<file path="src/rtl/pipe_ctrl.sv">
// Pipeline control for the five-stage OpenMIPS core: stall arbitration, exception flush/redirect,
// post-flush holdoff and a sticky stall watchdog. Define PIPE_CTRL_PERF_EN to build the perf counters.
module pipe_ctrl #(
  parameter logic [31:0] INT_VECTOR = 32'h0000_0020,
  parameter logic [31:0] EXC_VECTOR = 32'h0000_0040,
  parameter logic [3:0]  HOLDOFF    = 4'd2,
  parameter logic [15:0] WDOG_LIMIT = 16'd1024
) (
  input  logic        clk,
  input  logic        rst,
  input  logic        stallreq_from_if,
  input  logic        stallreq_from_id,
  input  logic        stallreq_from_ex,
  input  logic        stallreq_from_mem,
  input  logic [31:0] excepttype_i,
  input  logic [31:0] cp0_epc_i,
  output logic [5:0]  stall,
  output logic        flush,
  output logic [31:0] new_pc,
  output logic        wdog_o,
  output logic [31:0] perf_stall_cnt,
  output logic [15:0] perf_flush_cnt
);

  typedef enum logic [0:0] {
    ST_IDLE = 1'b0,
    ST_HOLD = 1'b1
  } state_t;

  state_t      state_r;
  state_t      state_nxt_s;
  logic [3:0]  hold_cnt_r;
  logic [3:0]  hold_cnt_nxt_s;
  logic [15:0] wd_cnt_r;
  logic        wdog_r;
  logic [5:0]  stall_s;
  logic        flush_s;
  logic [31:0] new_pc_s;

  function automatic logic [31:0] sel_new_pc(input logic [31:0] exc, input logic [31:0] epc);
    logic [31:0] pc;
    case (exc)
      32'h0000_0001:                                           pc = INT_VECTOR;
      32'h0000_0008, 32'h0000_000a, 32'h0000_000c, 32'h0000_000d: pc = EXC_VECTOR;
      32'h0000_000e:                                           pc = epc;
      default:                                                 pc = EXC_VECTOR;
    endcase
    return pc;
  endfunction

  // Deeper stages freeze everything upstream of themselves; IF and ID share one pattern.
  function automatic logic [5:0] stall_prio(input logic r_if, input logic r_id,
                                            input logic r_ex, input logic r_mem);
    logic [5:0] v;
    if (r_mem) begin
      v = 6'b011111;
    end else if (r_ex) begin
      v = 6'b001111;
    end else if (r_id || r_if) begin
      v = 6'b000111;
    end else begin
      v = 6'b000000;
    end
    return v;
  endfunction

  // Next-state, flush/redirect and stall decode
  always_comb begin
    state_nxt_s    = state_r;
    hold_cnt_nxt_s = hold_cnt_r;
    flush_s        = 1'b0;
    new_pc_s       = 32'h0000_0000;
    stall_s        = 6'b000000;
    case (state_r)
      ST_IDLE: begin
        if (excepttype_i != 32'h0000_0000) begin
          flush_s        = 1'b1;
          new_pc_s       = sel_new_pc(excepttype_i, cp0_epc_i);
          state_nxt_s    = ST_HOLD;
          hold_cnt_nxt_s = HOLDOFF - 4'd1;
        end else begin
          stall_s = stall_prio(stallreq_from_if, stallreq_from_id,
                               stallreq_from_ex, stallreq_from_mem);
        end
      end
      ST_HOLD: begin
        stall_s = stall_prio(stallreq_from_if, stallreq_from_id,
                             stallreq_from_ex, stallreq_from_mem);
        if (hold_cnt_r == 4'd0) begin
          state_nxt_s = ST_IDLE;
        end else begin
          hold_cnt_nxt_s = hold_cnt_r - 4'd1;
        end
      end
      default: begin
        state_nxt_s    = ST_IDLE;
        hold_cnt_nxt_s = 4'd0;
      end
    endcase
  end

  // State and holdoff counter registers
  always_ff @(posedge clk) begin
    if (rst) begin
      state_r    <= ST_IDLE;
      hold_cnt_r <= 4'd0;
    end else begin
      state_r    <= state_nxt_s;
      hold_cnt_r <= hold_cnt_nxt_s;
    end
  end

  // Watchdog: count consecutive stalled cycles, latch the flag once the limit is hit
  always_ff @(posedge clk) begin
    if (rst) begin
      wd_cnt_r <= 16'd0;
      wdog_r   <= 1'b0;
    end else if (flush_s || (stall_s == 6'b000000)) begin
      wd_cnt_r <= 16'd0;
    end else if (wd_cnt_r == (WDOG_LIMIT - 16'd1)) begin
      wdog_r   <= 1'b1;
    end else begin
      wd_cnt_r <= wd_cnt_r + 16'd1;
    end
  end

`ifdef PIPE_CTRL_PERF_EN
  logic [31:0] perf_stall_r;
  logic [15:0] perf_flush_r;

  // Performance counters: stall count wraps, flush count saturates
  always_ff @(posedge clk) begin
    if (rst) begin
      perf_stall_r <= 32'd0;
      perf_flush_r <= 16'd0;
    end else begin
      if (stall_s != 6'b000000) begin
        perf_stall_r <= perf_stall_r + 32'd1;
      end
      if (flush_s && (perf_flush_r != 16'hFFFF)) begin
        perf_flush_r <= perf_flush_r + 16'd1;
      end
    end
  end

  assign perf_stall_cnt = perf_stall_r;
  assign perf_flush_cnt = perf_flush_r;
`else
  assign perf_stall_cnt = 32'd0;
  assign perf_flush_cnt = 16'd0;
`endif

  assign stall  = stall_s;
  assign flush  = flush_s;
  assign new_pc = new_pc_s;
  assign wdog_o = wdog_r;

endmodule

</file>
<file path="config.mk">
export PLATFORM = asap7
export DESIGN_NAME = pipe_ctrl
export DESIGN_NICKNAME = d
export VERILOG_FILES = /design/src/rtl/pipe_ctrl.sv
export SDC_FILE = /design/constraint.sdc
export NUM_CORES = 1
export LEC_CHECK = 0
export ABC_AREA = 1
export BUFFER_PORTS_ARGS = -buffer_cell BUFx4_ASAP7_75t_R
export CORE_MARGIN = 1
export CORE_UTILIZATION = 44
export CORNER = TC
export CTS_CLUSTER_DIAMETER = 20
export DETAILED_ROUTE_END_ITERATION = 6
export GPL_TIMING_DRIVEN = 0
export PLACE_DENSITY = 0.91
export RECOVER_POWER = 100
export SLEW_MARGIN = 20
export SYNTH_ARGS = -nofsm -noshare
export SYNTH_HDL_FRONTEND = slang
export SYNTH_SLANG_ARGS = --single-unit
export TNS_END_PERCENT = 20
</file>
<file path="constraint.sdc">
# times in ps, capacitances in fF
create_clock -name clk -period 269 [get_ports clk]
set_input_delay 26.9 -clock clk [delete_from_list [all_inputs] [get_ports clk]]
set_output_delay 26.9 -clock clk [all_outputs]
set_load 1 [all_outputs]
</file>
==> impl_results.md, run 1 <==
* Clock Pin Slew Worst Setup and Hold Paths at 40 ps
* Clock network power share at 0.183
* First-pass GRT wire length at 1130 um
* Routed WL per cell at 1.48 um
* Chip Width at 10.2 um
* # IOs at 158
* Fmax at 3.75 GHz
* Final setup violation count at 0
* Net switching fraction of the power at 0.302
* Power consumption at 0.241 mW
* Leak at 49.4 nW
* # fillers at 347
* Synth-to-layout area growth at 58.6%
* TritonCTS clock tree: built
* PortBufs at 108
* Post-DP HPWL at 642 um
* Crit-path max FO at 5
* Core area at 66.0 um2
* TritonCTS buffer count at 3
* Die area at 104 um2
* Slowest stage delay, CP at 66 ps
* Via count at 2611
* Vias in the first global route at 2682
* Wire length on M3 at 359 um
* GPL Wtd Cong at 0.557
* Root buf cell: BUFx2
* Post-synth top area cell: DFFHQNx1
* Slew Limit Fails at 0
* Multi-input logic area at 17.6 um2
* # diodes at 0
* Net Sw Power at 0.0727 mW
* H-tree depth at 1
* Post-Syn Area at 29.5 um2
* GR Util All Layers at 0.0856
* DRC at 0
* Combinational share of power at 0.404
* Register area at 6.42 um2
* Status: completed
* Tmin final at 267 ps
* YS warnings at 1
* RSZ-0062 raised after global routing: true
* # rows at 30
* Crit path cell chain: INVx2 -> AOI21x1 -> BUFx3 -> BUFx6f -> AND3x1 -> BUFx4f
* Slowest CP cell: DFFHQNx1
* Largest net degree at the start of global routing at 14
* Share of cells above drive strength 1 at 0.524
* DRT antenna net count at 0
* Total Wirelength at 740 um
* Crit Path Class: reg -> out
* Clock sink count at 22
* Seq/Total Area, Yosys at 0.217
* Initial drt markers at 16
* Power Density at 5150 nW/um2
* Longest Clk Path Bufs at 2
* Die Span Y at 10.2 um
* Final instance area at 46.8 um2
* Buffer and inverter count on the worst path at 4
* Worst Max-Slew Pin Slew at 61.3 ps
* Global route overflow at 0
* Synth top area cells: DFFHQNx1 22%, BUFx2 14%, AND3x1 9.5%, NOR2x1 7.1%, NOR2x2 6.9%
* M2 Wirelength at 188 um
* Sequential Power Share at 0.413
* Layout Skew at 5.37 ps
* Largest delay share family, worst path: buffers and inverters
* Mapped Cells at 266
* TritonRoute pass-1 iters at 4
* Nets at 510
* Detailed-route vias per instance at 5.23
* Avg Inst Size Synth at 0.111 um2
* DP Area at 44.4 um2
* Top cell type's share of synthesized area at 0.217
* Worst path required time at 242 ps
* Top sig layer: M5
* DR WL M4 at 103 um
* WP data arrival at 240 ps
* CP Launch Type: register
* Initial Util at 0.447
* MaxCap Viol Count at 0
* Clock latency on the worst-skew pair at 50 ps
* Max-slew headroom at 0.809
* Final period utilization at 0.993
* Path type of the worst min-delay path: in -> reg
* Worst Setup End Kind: output port
* Synth Register Bits at 22
* Int Power at 0.168 mW
* Worst vdd ir at 1940 uV
* Final Hold Viols at 0
* Count of different cell masters after synthesis at 25
## tightest hold or removal path, stage by stage
cell and delay (ps):
BUFx2 14, BUFx4 25, AOI21x1 9
## kinds of logic (layout without fill, tap and decap cells)
kind of cell | after synthesis | after routing | share of synthesized area
other | 1 | 49 | 0.00148
XOR/XNOR | 11 | 11 | 0.0598
AND/OR/NAND/NOR | 121 | 121 | 0.424
AO/OA/AOI/OAI | 28 | 28 | 0.107
flip-flops | 22 | 22 | 0.217
buffers and inverters | 83 | 208 | 0.190
## final timing paths
check / from / end / slack, ps / depth (start not counted)
hold / removal: rst / hold_cnt_r[1] / 5 / 3
setup reg to reg: wd_cnt_r[0] / wd_cnt_r[3] / 7 / 8
setup / recovery: state_r / new_pc[7] / 2 / 6
hold reg to reg: hold_cnt_r[3] / hold_cnt_r[3] / 65 / 2
## placed cells by master, fill, tap and decap left out, drive strengths merged
cell,synthesis,routed
BUF,59,183
TIELO,1,49
NOR2,38,38
AND3,32,32
NAND2,26,26
INV,24,25
DFFHQN,22,22
AOI21,16,16
AND2,7,7
OAI21,7,7
XOR2,7,7
NAND3,7,7
AND4,5,5
OR3,4,4
XNOR2,4,4
OA21,3,3
OR4,2,2
AO21,2,2
## timing repair
item                                    4_1_cts  5_1_grt
pin swaps                                     1       11
setup buffers                                 9        1
hold buffers                                  1        0
gates resized for setup                       8       32
gates cloned                                  2        0
endpoints found under the hold margin         3        0
endpoints found under the setup margin       44       33
## power by group through the flow
stage | clock network [mW] | registers, mW | logic [mW]
4_1_cts | 0.0445 | 0.0995 | 0.0926
3_3_place_gp | 0 | 0.104 | 0.0828
6_report | 0.0442 | 0.0993 | 0.0972
5_1_grt | 0.0466 | 0.0994 | 0.102
2_1_floorplan | 0 | 0.104 | 0.0459
3_5_place_dp | 0 | 0.104 | 0.0838
## stage by stage
step	util	worst slack [ps]	TNS (ps)	cells	hold slack, ps
6_report	0.708	2.02	0	499	4.56
5_1_grt	0.708	-6.45	-102	499	2.90
4_1_cts	0.697	0.265	0	498	3.06
3_5_place_dp	0.672	-13.8	-276	482	49.2
3_3_place_gp	0.672	-10.9	-204	482	49.3
2_1_floorplan	-	16.5	0	314	21.6
## Yosys cell counts
master	instances
AND2x2	7
AND3x1	32
AND4x1	4
AND4x2	1
AO21x1	2
AOI21x1	16
BUFx12f	1
BUFx2	56
BUFx3	1
BUFx5	1
DFFHQNx1	22
INVx1	24
NAND2x1	20
NAND2x2	6
NAND3x1	6
NAND3x2	1
NOR2x1	24
NOR2x2	14
OA21x2	3
OAI21x1	7
OR3x1	4
OR4x1	2
TIELOx1	1
XNOR2x2	4
XOR2x2	7
## state kept, by name, indices dropped and copies added, names as in the netlist
signal      count
wd_cnt_r       16
wdog_o          1
hold_cnt_r      4
state_r         1
## routing by layer
| layer | vias to the layer above | track usage |
|---|---|---|
| M1 | 1093 | - |
| M2 | 1212 | 0.129 |
| M5 | 0 | 0.0579 |
| M3 | 198 | 0.174 |
| M6 | 0 | 0 |
| M4 | 108 | 0.0621 |
| M7 | - | 0 |
## cell type report
type | count | share of cell area
buffer | 59 | 0.104
clock buffer | 3 | 0.00467
clock inverter | 1 | 0.00156
inverter | 24 | 0.0227
multi-input combinational | 160 | 0.377
sequential | 22 | 0.137
tap | 60 | 0.0374
tie | 49 | 0.0458
timing repair buffer | 121 | 0.270
Note: power is estimated with default switching activity, not from simulation.
==> run 2: changes to the inputs <==
--- a/config.mk
+++ b/config.mk
@@ -7,6 +7,7 @@
 export LEC_CHECK = 0
 export ABC_AREA = 1
 export BUFFER_PORTS_ARGS = -buffer_cell BUFx4_ASAP7_75t_R
+export CORE_ASPECT_RATIO = 0.8
 export CORE_MARGIN = 1
 export CORE_UTILIZATION = 44
 export CORNER = TC
==> impl_results.md, run 2 (synthesized netlist as in run 1, its figures left out) <==
* Root buf cell: BUFx2
* Max reg flops at 16 (unchanged)
* # rows at 26 (-13%)
* Initial drt markers at 38 (+22)
* Detailed-route vias per instance at 5.37 (+2.7%)
* Worst path required time at 242 ps (about the same)
* M2 Wirelength at 229 um (+22%)
* GR Util All Layers at 0.0864 (+0.000735)
* Min-delay src: rst
* Routed WL per cell at 1.53 um (+3.4%)
* Post-DP HPWL at 648 um (+0.92%)
* Top reg by flops: wd_cnt_r
* Fmax at 3.71 GHz (-0.90%)
* Post-route setup slack at -0.400 ps (-2.42 ps)
* Initial Util at 0.460 (+0.0138)
* DRC at 0 (unchanged)
* Global route overflow at 0 (unchanged)
* Clock sink count at 22 (unchanged)
* Endpoint, Worst Hold: hold_cnt_r[2]
* Path type of the worst min-delay path: in -> reg
* First-pass GRT wire length at 1170 um (+3.8%)
* Final setup violation count at 2 (+2)
* Inst Count DP at 474 (-1.7%)
* H-tree depth at 1 (unchanged)
* Chip Width at 11.2 um (+9.5%)
* CP Launch Type: register
* TritonCTS buffer count at 3 (unchanged)
* Power consumption at 0.241 mW (+0.23%)
* Core area at 64.1 um2 (-3.0%)
* Largest net degree at the start of global routing at 14 (unchanged)
* Reg-to-Reg End: wd_cnt_r[6]
* Failing checks: negative setup slack
* Power Density at 5180 nW/um2 (+0.70%)
* RSZ-0062 raised after global routing: true
* Leak at 49.6 nW (+0.35%)
* Wire length on M3 at 356 um (-0.84%)
* Cell Count, Final, Fillers Out at 491 (-1.6%)
* Worst Max-Slew Pin Slew at 61.9 ps (+0.613 ps)
* Crit-path max FO at 8 (+3)
* Worst r2r src: wd_cnt_r[2]
* Place WS at -15.3 ps (-1.49 ps)
* Tmin final at 269 ps (+2.42 ps)
* Slew Limit Fails at 0 (unchanged)
* Worst vdd ir at 2270 uV (+17%)
* Largest regs: wd_cnt_r x16, hold_cnt_r x4
* Multi-input logic area at 17.6 um2 (-0.33%)
* # fillers at 332 (-4.3%)
* MaxCap Viol Count at 0 (unchanged)
* Clock latency on the worst-skew pair at 50 ps (about the same)
* Nets at 510 (unchanged)
* Hold Path Stages at 3 (unchanged)
* Clock Pin Slew Worst Setup and Hold Paths at 41 ps (about the same)
* Via count at 2638 (+1.0%)
* Max-slew headroom at 0.807 (-0.00192)
* Top sig layer: M5
* Status: finished with violations
* Worst Setup End Kind: output port
* DR WL M4 at 71 um (-31%)
* Final Hold Viols at 0 (unchanged)
* # IOs at 158 (unchanged)
* Longest Clk Path Bufs at 2 (unchanged)
* Crit Path Class: reg -> out
* Most frequent cells in the layout: 81 x BUFx4, 59 x BUFx2, 49 x TIELOx1
* Worst r2r path cells at 8 (unchanged)
* Layout Skew at 5.37 ps (+0.00432 ps)
* Register area at 6.42 um2 (unchanged)
* Total Wirelength at 753 um (+1.8%)
* Final period utilization at 1.00 (+0.00898)
* Die area at 104 um2 (+0.19%)
* Reg2reg setup slack at 5 ps (-2 ps)
* Vias in the first global route at 2665 (-0.63%)
* Most common cell after layout, fill and taps aside: BUFx4
* Die Span Y at 9.32 um (-8.5%)
* TritonCTS clock tree: built
* PortBufs at 108 (unchanged)
* DRT antenna net count at 0 (unchanged)
* TritonRoute pass-1 iters at 4 (unchanged)
* WP data arrival at 243 ps (+2 ps)
* GPL Wtd Cong at 0.542 (-2.7%)
* # diodes at 0 (unchanged)
* Synth-to-layout area growth at 57.9%
* Share of cells above drive strength 1 at 0.522 (-0.00228)
## run 2: final cells by class
class | instances | area share
Multi-Input combinational cell | 160 | 0.377
Timing Repair Buffer | 121 | 0.273
Sequential cell | 22 | 0.138
Buffer | 59 | 0.105
Tie cell | 49 | 0.0460
Tap cell | 52 | 0.0326
Inverter | 24 | 0.0229
Clock buffer | 3 | 0.00470
Clock inverter | 1 | 0.00157
## run 2: critical path, stage by stage, from the launching register on
cell and delay (ps):
DFFHQNx1 67, INVx2 13, AOI21x1 16, BUFx6f 24
BUFx3 24, AND3x1 24, BUFx4 24
## run 2: per-layer routing
metal | track usage | vias up
M5 | 0.0654 | 0
M2 | 0.156 | 1214
M4 | 0.0358 | 121
M1 | - | 1093
M3 | 0.168 | 210
M6 | 0 | 0
M7 | 0 | -
## run 2: how the worst max path moves through the flow
stage	start	to	slack, ps	depth (start not counted)
after detailed placement	excepttype_i[22]	new_pc[20]	-15	9
final	state_r	new_pc[0]	-0.4	6
after CTS	state_r	new_pc[28]	-7	5
after floorplan	wd_cnt_r[0]	wd_cnt_r[1]	17	8
after global routing	state_r	new_pc[20]	-8	6
after global placement	excepttype_i[30]	new_pc[8]	-15	9
## run 2: repair_timing
action	4_1_cts	5_1_grt
gates cloned	1	1
setup endpoints to repair	47	40
hold buffers	1	0
endpoints found under the hold margin	3	0
pin swaps	2	21
setup buffers	8	2
gates resized for setup	6	37
## run 2: power by group
| part | internal (mW) | switching, mW | total (mW) |
|---|---|---|---|
| Sequential | 0.0979 | 0.00148 | 0.0994 |
| Combinational | 0.0565 | 0.0408 | 0.0973 |
| Clock | 0.0132 | 0.0314 | 0.0446 |
| Total | 0.168 | 0.0737 | 0.241 |
## run 2: through the flow
stage          TNS (ps)  utilization  hold slack (ps)  instance area, um2
6_report         -0.468        0.727             3.71                46.6
5_1_grt            -147        0.727             3.03                46.6
3_5_place_dp       -338        0.689             49.2                44.1
2_1_floorplan         0            -             21.6                31.6
3_3_place_gp       -289        0.689             48.6                44.1
4_1_cts            -115        0.710             3.47                45.5
==> run 3: changes to the inputs <==
--- a/config.mk
+++ b/config.mk
@@ -9,12 +9,12 @@
 export BUFFER_PORTS_ARGS = -buffer_cell BUFx4_ASAP7_75t_R
 export CORE_ASPECT_RATIO = 0.8
 export CORE_MARGIN = 1
-export CORE_UTILIZATION = 44
+export CORE_UTILIZATION = 48
 export CORNER = TC
 export CTS_CLUSTER_DIAMETER = 20
 export DETAILED_ROUTE_END_ITERATION = 6
 export GPL_TIMING_DRIVEN = 0
-export PLACE_DENSITY = 0.91
+export PLACE_DENSITY = 0.95
 export RECOVER_POWER = 100
 export SLEW_MARGIN = 20
 export SYNTH_ARGS = -nofsm -noshare
==> constraint.sdc (replaced) <==
# times in ps, capacitances in fF
create_clock -name clk -period 330 [get_ports clk]
set_input_delay 33 -clock clk [delete_from_list [all_inputs] [get_ports clk]]
set_output_delay 33 -clock clk [all_outputs]
set_load 1 [all_outputs]
==> impl_results.md, run 3 (synthesized netlist as in run 1, its figures left out) <==
* Core area at 58.7 um2 (-8.4%)
* Slew Limit Fails at 0 (unchanged)
* Cell Count, Final, Fillers Out at 480 (-2.2%)
* Clock sink count at 22 (unchanged)
* DP Area at 44.1 um2 (-0.13%)
* # IOs at 158 (unchanged)
* Die Span Y at 9.01 um (-3.3%)
* DRC at 0 (unchanged)
* Register area at 6.42 um2 (unchanged)
* Final period utilization at 0.954
* Layout Utilization at 0.759 (+0.0319)
* Setup TNS at 0 ps (+0.468 ps)
* TritonCTS buffer count at 3 (unchanged)
* Worst r2r path cells at 8 (unchanged)
* WP data arrival at 282 ps (+39 ps)
* Synth-to-layout area growth at 51.0%
* Largest regs: wd_cnt_r x16, hold_cnt_r x4
* MaxCap Viol Count at 0 (unchanged)
* Slowest CP cell: DFFHQNx1
* Status: completed
* Crit-path max FO at 10 (+2)
* Largest delay share family, worst path: buffers and inverters
* Combinational share of power at 0.386 (-0.017)
* Hold Slack at 12.6 ps (+8.84 ps)
* Root buf cell: BUFx2
* Tmin final at 315 ps
* Initial Util at 0.503 (+0.0422)
* Longest Clk Path Bufs at 2 (unchanged)
* CP Launch Type: register
* Power consumption at 0.186 mW (-23%)
* Top reg by flops: wd_cnt_r
* Final setup violation count at 0 (-2)
* Nets at 502 (-1.6%)
* Place WS at 33.6 ps (+48.9 ps)
* # diodes at 0 (unchanged)
* Die area at 97.0 um2 (-6.7%)
* Total Wirelength at 760 um (+0.93%)
* Slowest stage delay, CP at 68 ps (about the same)
* First-pass GRT wire length at 1190 um (+1.1%)
* Hold Path Stages at 3 (unchanged)
* Max reg flops at 16 (unchanged)
* Clock latency on the worst-skew pair at 49 ps (about the same)
* Buffer and inverter count on the worst path at 3 (-1)
* Share of cells above drive strength 1 at 0.502 (-0.0193)
* H-tree depth at 1 (unchanged)
* Net switching fraction of the power at 0.302 (-0.00354)
* Worst vdd ir at 1320 uV (-42%)
* Post-route setup slack at 15.1 ps (+15.5 ps)
* Final Hold Viols at 0 (unchanged)
* Crit path cell chain: INVx1 -> AOI21x1 -> BUFx2 -> AND3x1 -> BUFx4
* Crit Path Class: reg -> out
* Power Density at 4170 nW/um2 (-20%)
* Detailed-route vias per instance at 5.49 (+2.1%)
* TritonCTS clock tree: built
* Path type of the worst min-delay path: in -> reg
* Sequential Power Share at 0.438 (+0.026)
* Layout Skew at 4.48 ps (-0.892 ps)
* TritonRoute pass-1 iters at 4 (unchanged)
* # rows at 25 (-3.8%)
* Routed WL per cell at 1.58 um (+3.2%)
* Worst Max-Slew Pin Slew at 103 ps (+41.5 ps)
* # fillers at 312 (-6.0%)
* Final instance area at 44.5 um2 (-4.4%)
* Net Sw Power at 0.0560 mW (-24%)
* Critical path depth at 5 (-1)
* Largest net degree at the start of global routing at 12 (-2)
* DRT antenna net count at 0 (unchanged)
* Fmax at 3.18 GHz
* Most common cell after layout, fill and taps aside: BUFx4
* Max-slew headroom at 0.677 (-0.130)
* Int Power at 0.130 mW (-23%)
* Post-DP HPWL at 679 um (+4.8%)
* Global route overflow at 0 (unchanged)
* Resized cells post-CTS at 0 (-6)
* Chip Width at 10.8 um (-3.5%)
* Via count at 2633 (-0.19%)
* PortBufs at 108 (unchanged)
* Worst path required time at 297 ps (+55 ps)
* RSZ-0062 raised after global routing: false
* Worst Setup End Kind: output port
* Leak at 46.2 nW (-6.7%)
* Most frequent cells in the layout: 108 x BUFx4, 63 x BUFx2, 49 x TIELOx1
* Reg2reg setup slack at 33 ps (+28 ps)
* Inst Count DP at 472 (-0.42%)
* Multi-input logic area at 17.3 um2 (-1.4%)
* Initial drt markers at 48 (+26%)
* GR Util All Layers at 0.0973 (+0.0109)
* Clock network power share at 0.176 (-0.009)
* GPL Wtd Cong at 0.563 (+3.8%)
* Vias in the first global route at 2691 (+0.98%)
* Clock Pin Slew Worst Setup and Hold Paths at 35 ps (-6 ps)
run 3: cell types whose count changed in the layout (fill, tap and decap cells not counted), sizes merged:
cell	change
BUF	-8
INV	-1
run 3: cell type report:
cell class | instances | share of cell area
timing repair buffer | 113 | 0.257
tap | 50 | 0.0327
sequential | 22 | 0.144
multi-input combinational | 160 | 0.389
clock buffer | 3 | 0.00491
buffer | 59 | 0.101
inverter | 24 | 0.0236
tie | 49 | 0.0481
run 3: worst reg2reg max path: stages (launching register included):
cell	delay, ps
DFFHQNx1	76
NOR2x2	27
NAND3x1	26
NOR2x1	35
NAND2x1	34
INVx1	16
NAND2x1	18
BUFx2	45
AOI21x1	20
run 3: power groups by stage:
stage	combinational, mW	sequential (mW)	clock, mW
floorplan	0.0374	0.0849	0
global placement	0.0678	0.0850	0
detailed placement	0.0687	0.0851	0
CTS	0.0704	0.0815	0.0330
global route	0.0748	0.0813	0.0356
finish	0.0716	0.0813	0.0327
run 3: worst paths after layout:
kind                                     from             to
worst max-delay path                  state_r      new_pc[2]
worst min-delay path                      rst  hold_cnt_r[0]
worst max register to register    wd_cnt_r[0]    wd_cnt_r[3]
worst min register to register  hold_cnt_r[3]  hold_cnt_r[3]
run 3: routing by layer:
metal	GRT usage	up-vias	routed length (um)
M6	0	0	0
M1	-	1077	-
M7	0	-	0
M3	0.198	212	359
M2	0.163	1223	223
M5	0.0741	0	105
M4	0.0444	121	71
run 3: repair_timing:
item                                   CTS  global route
setup endpoints to repair               21            28
endpoints found under the hold margin    3             0
hold buffers                             1             0
pin swaps                                0             0
setup buffers                            3             1
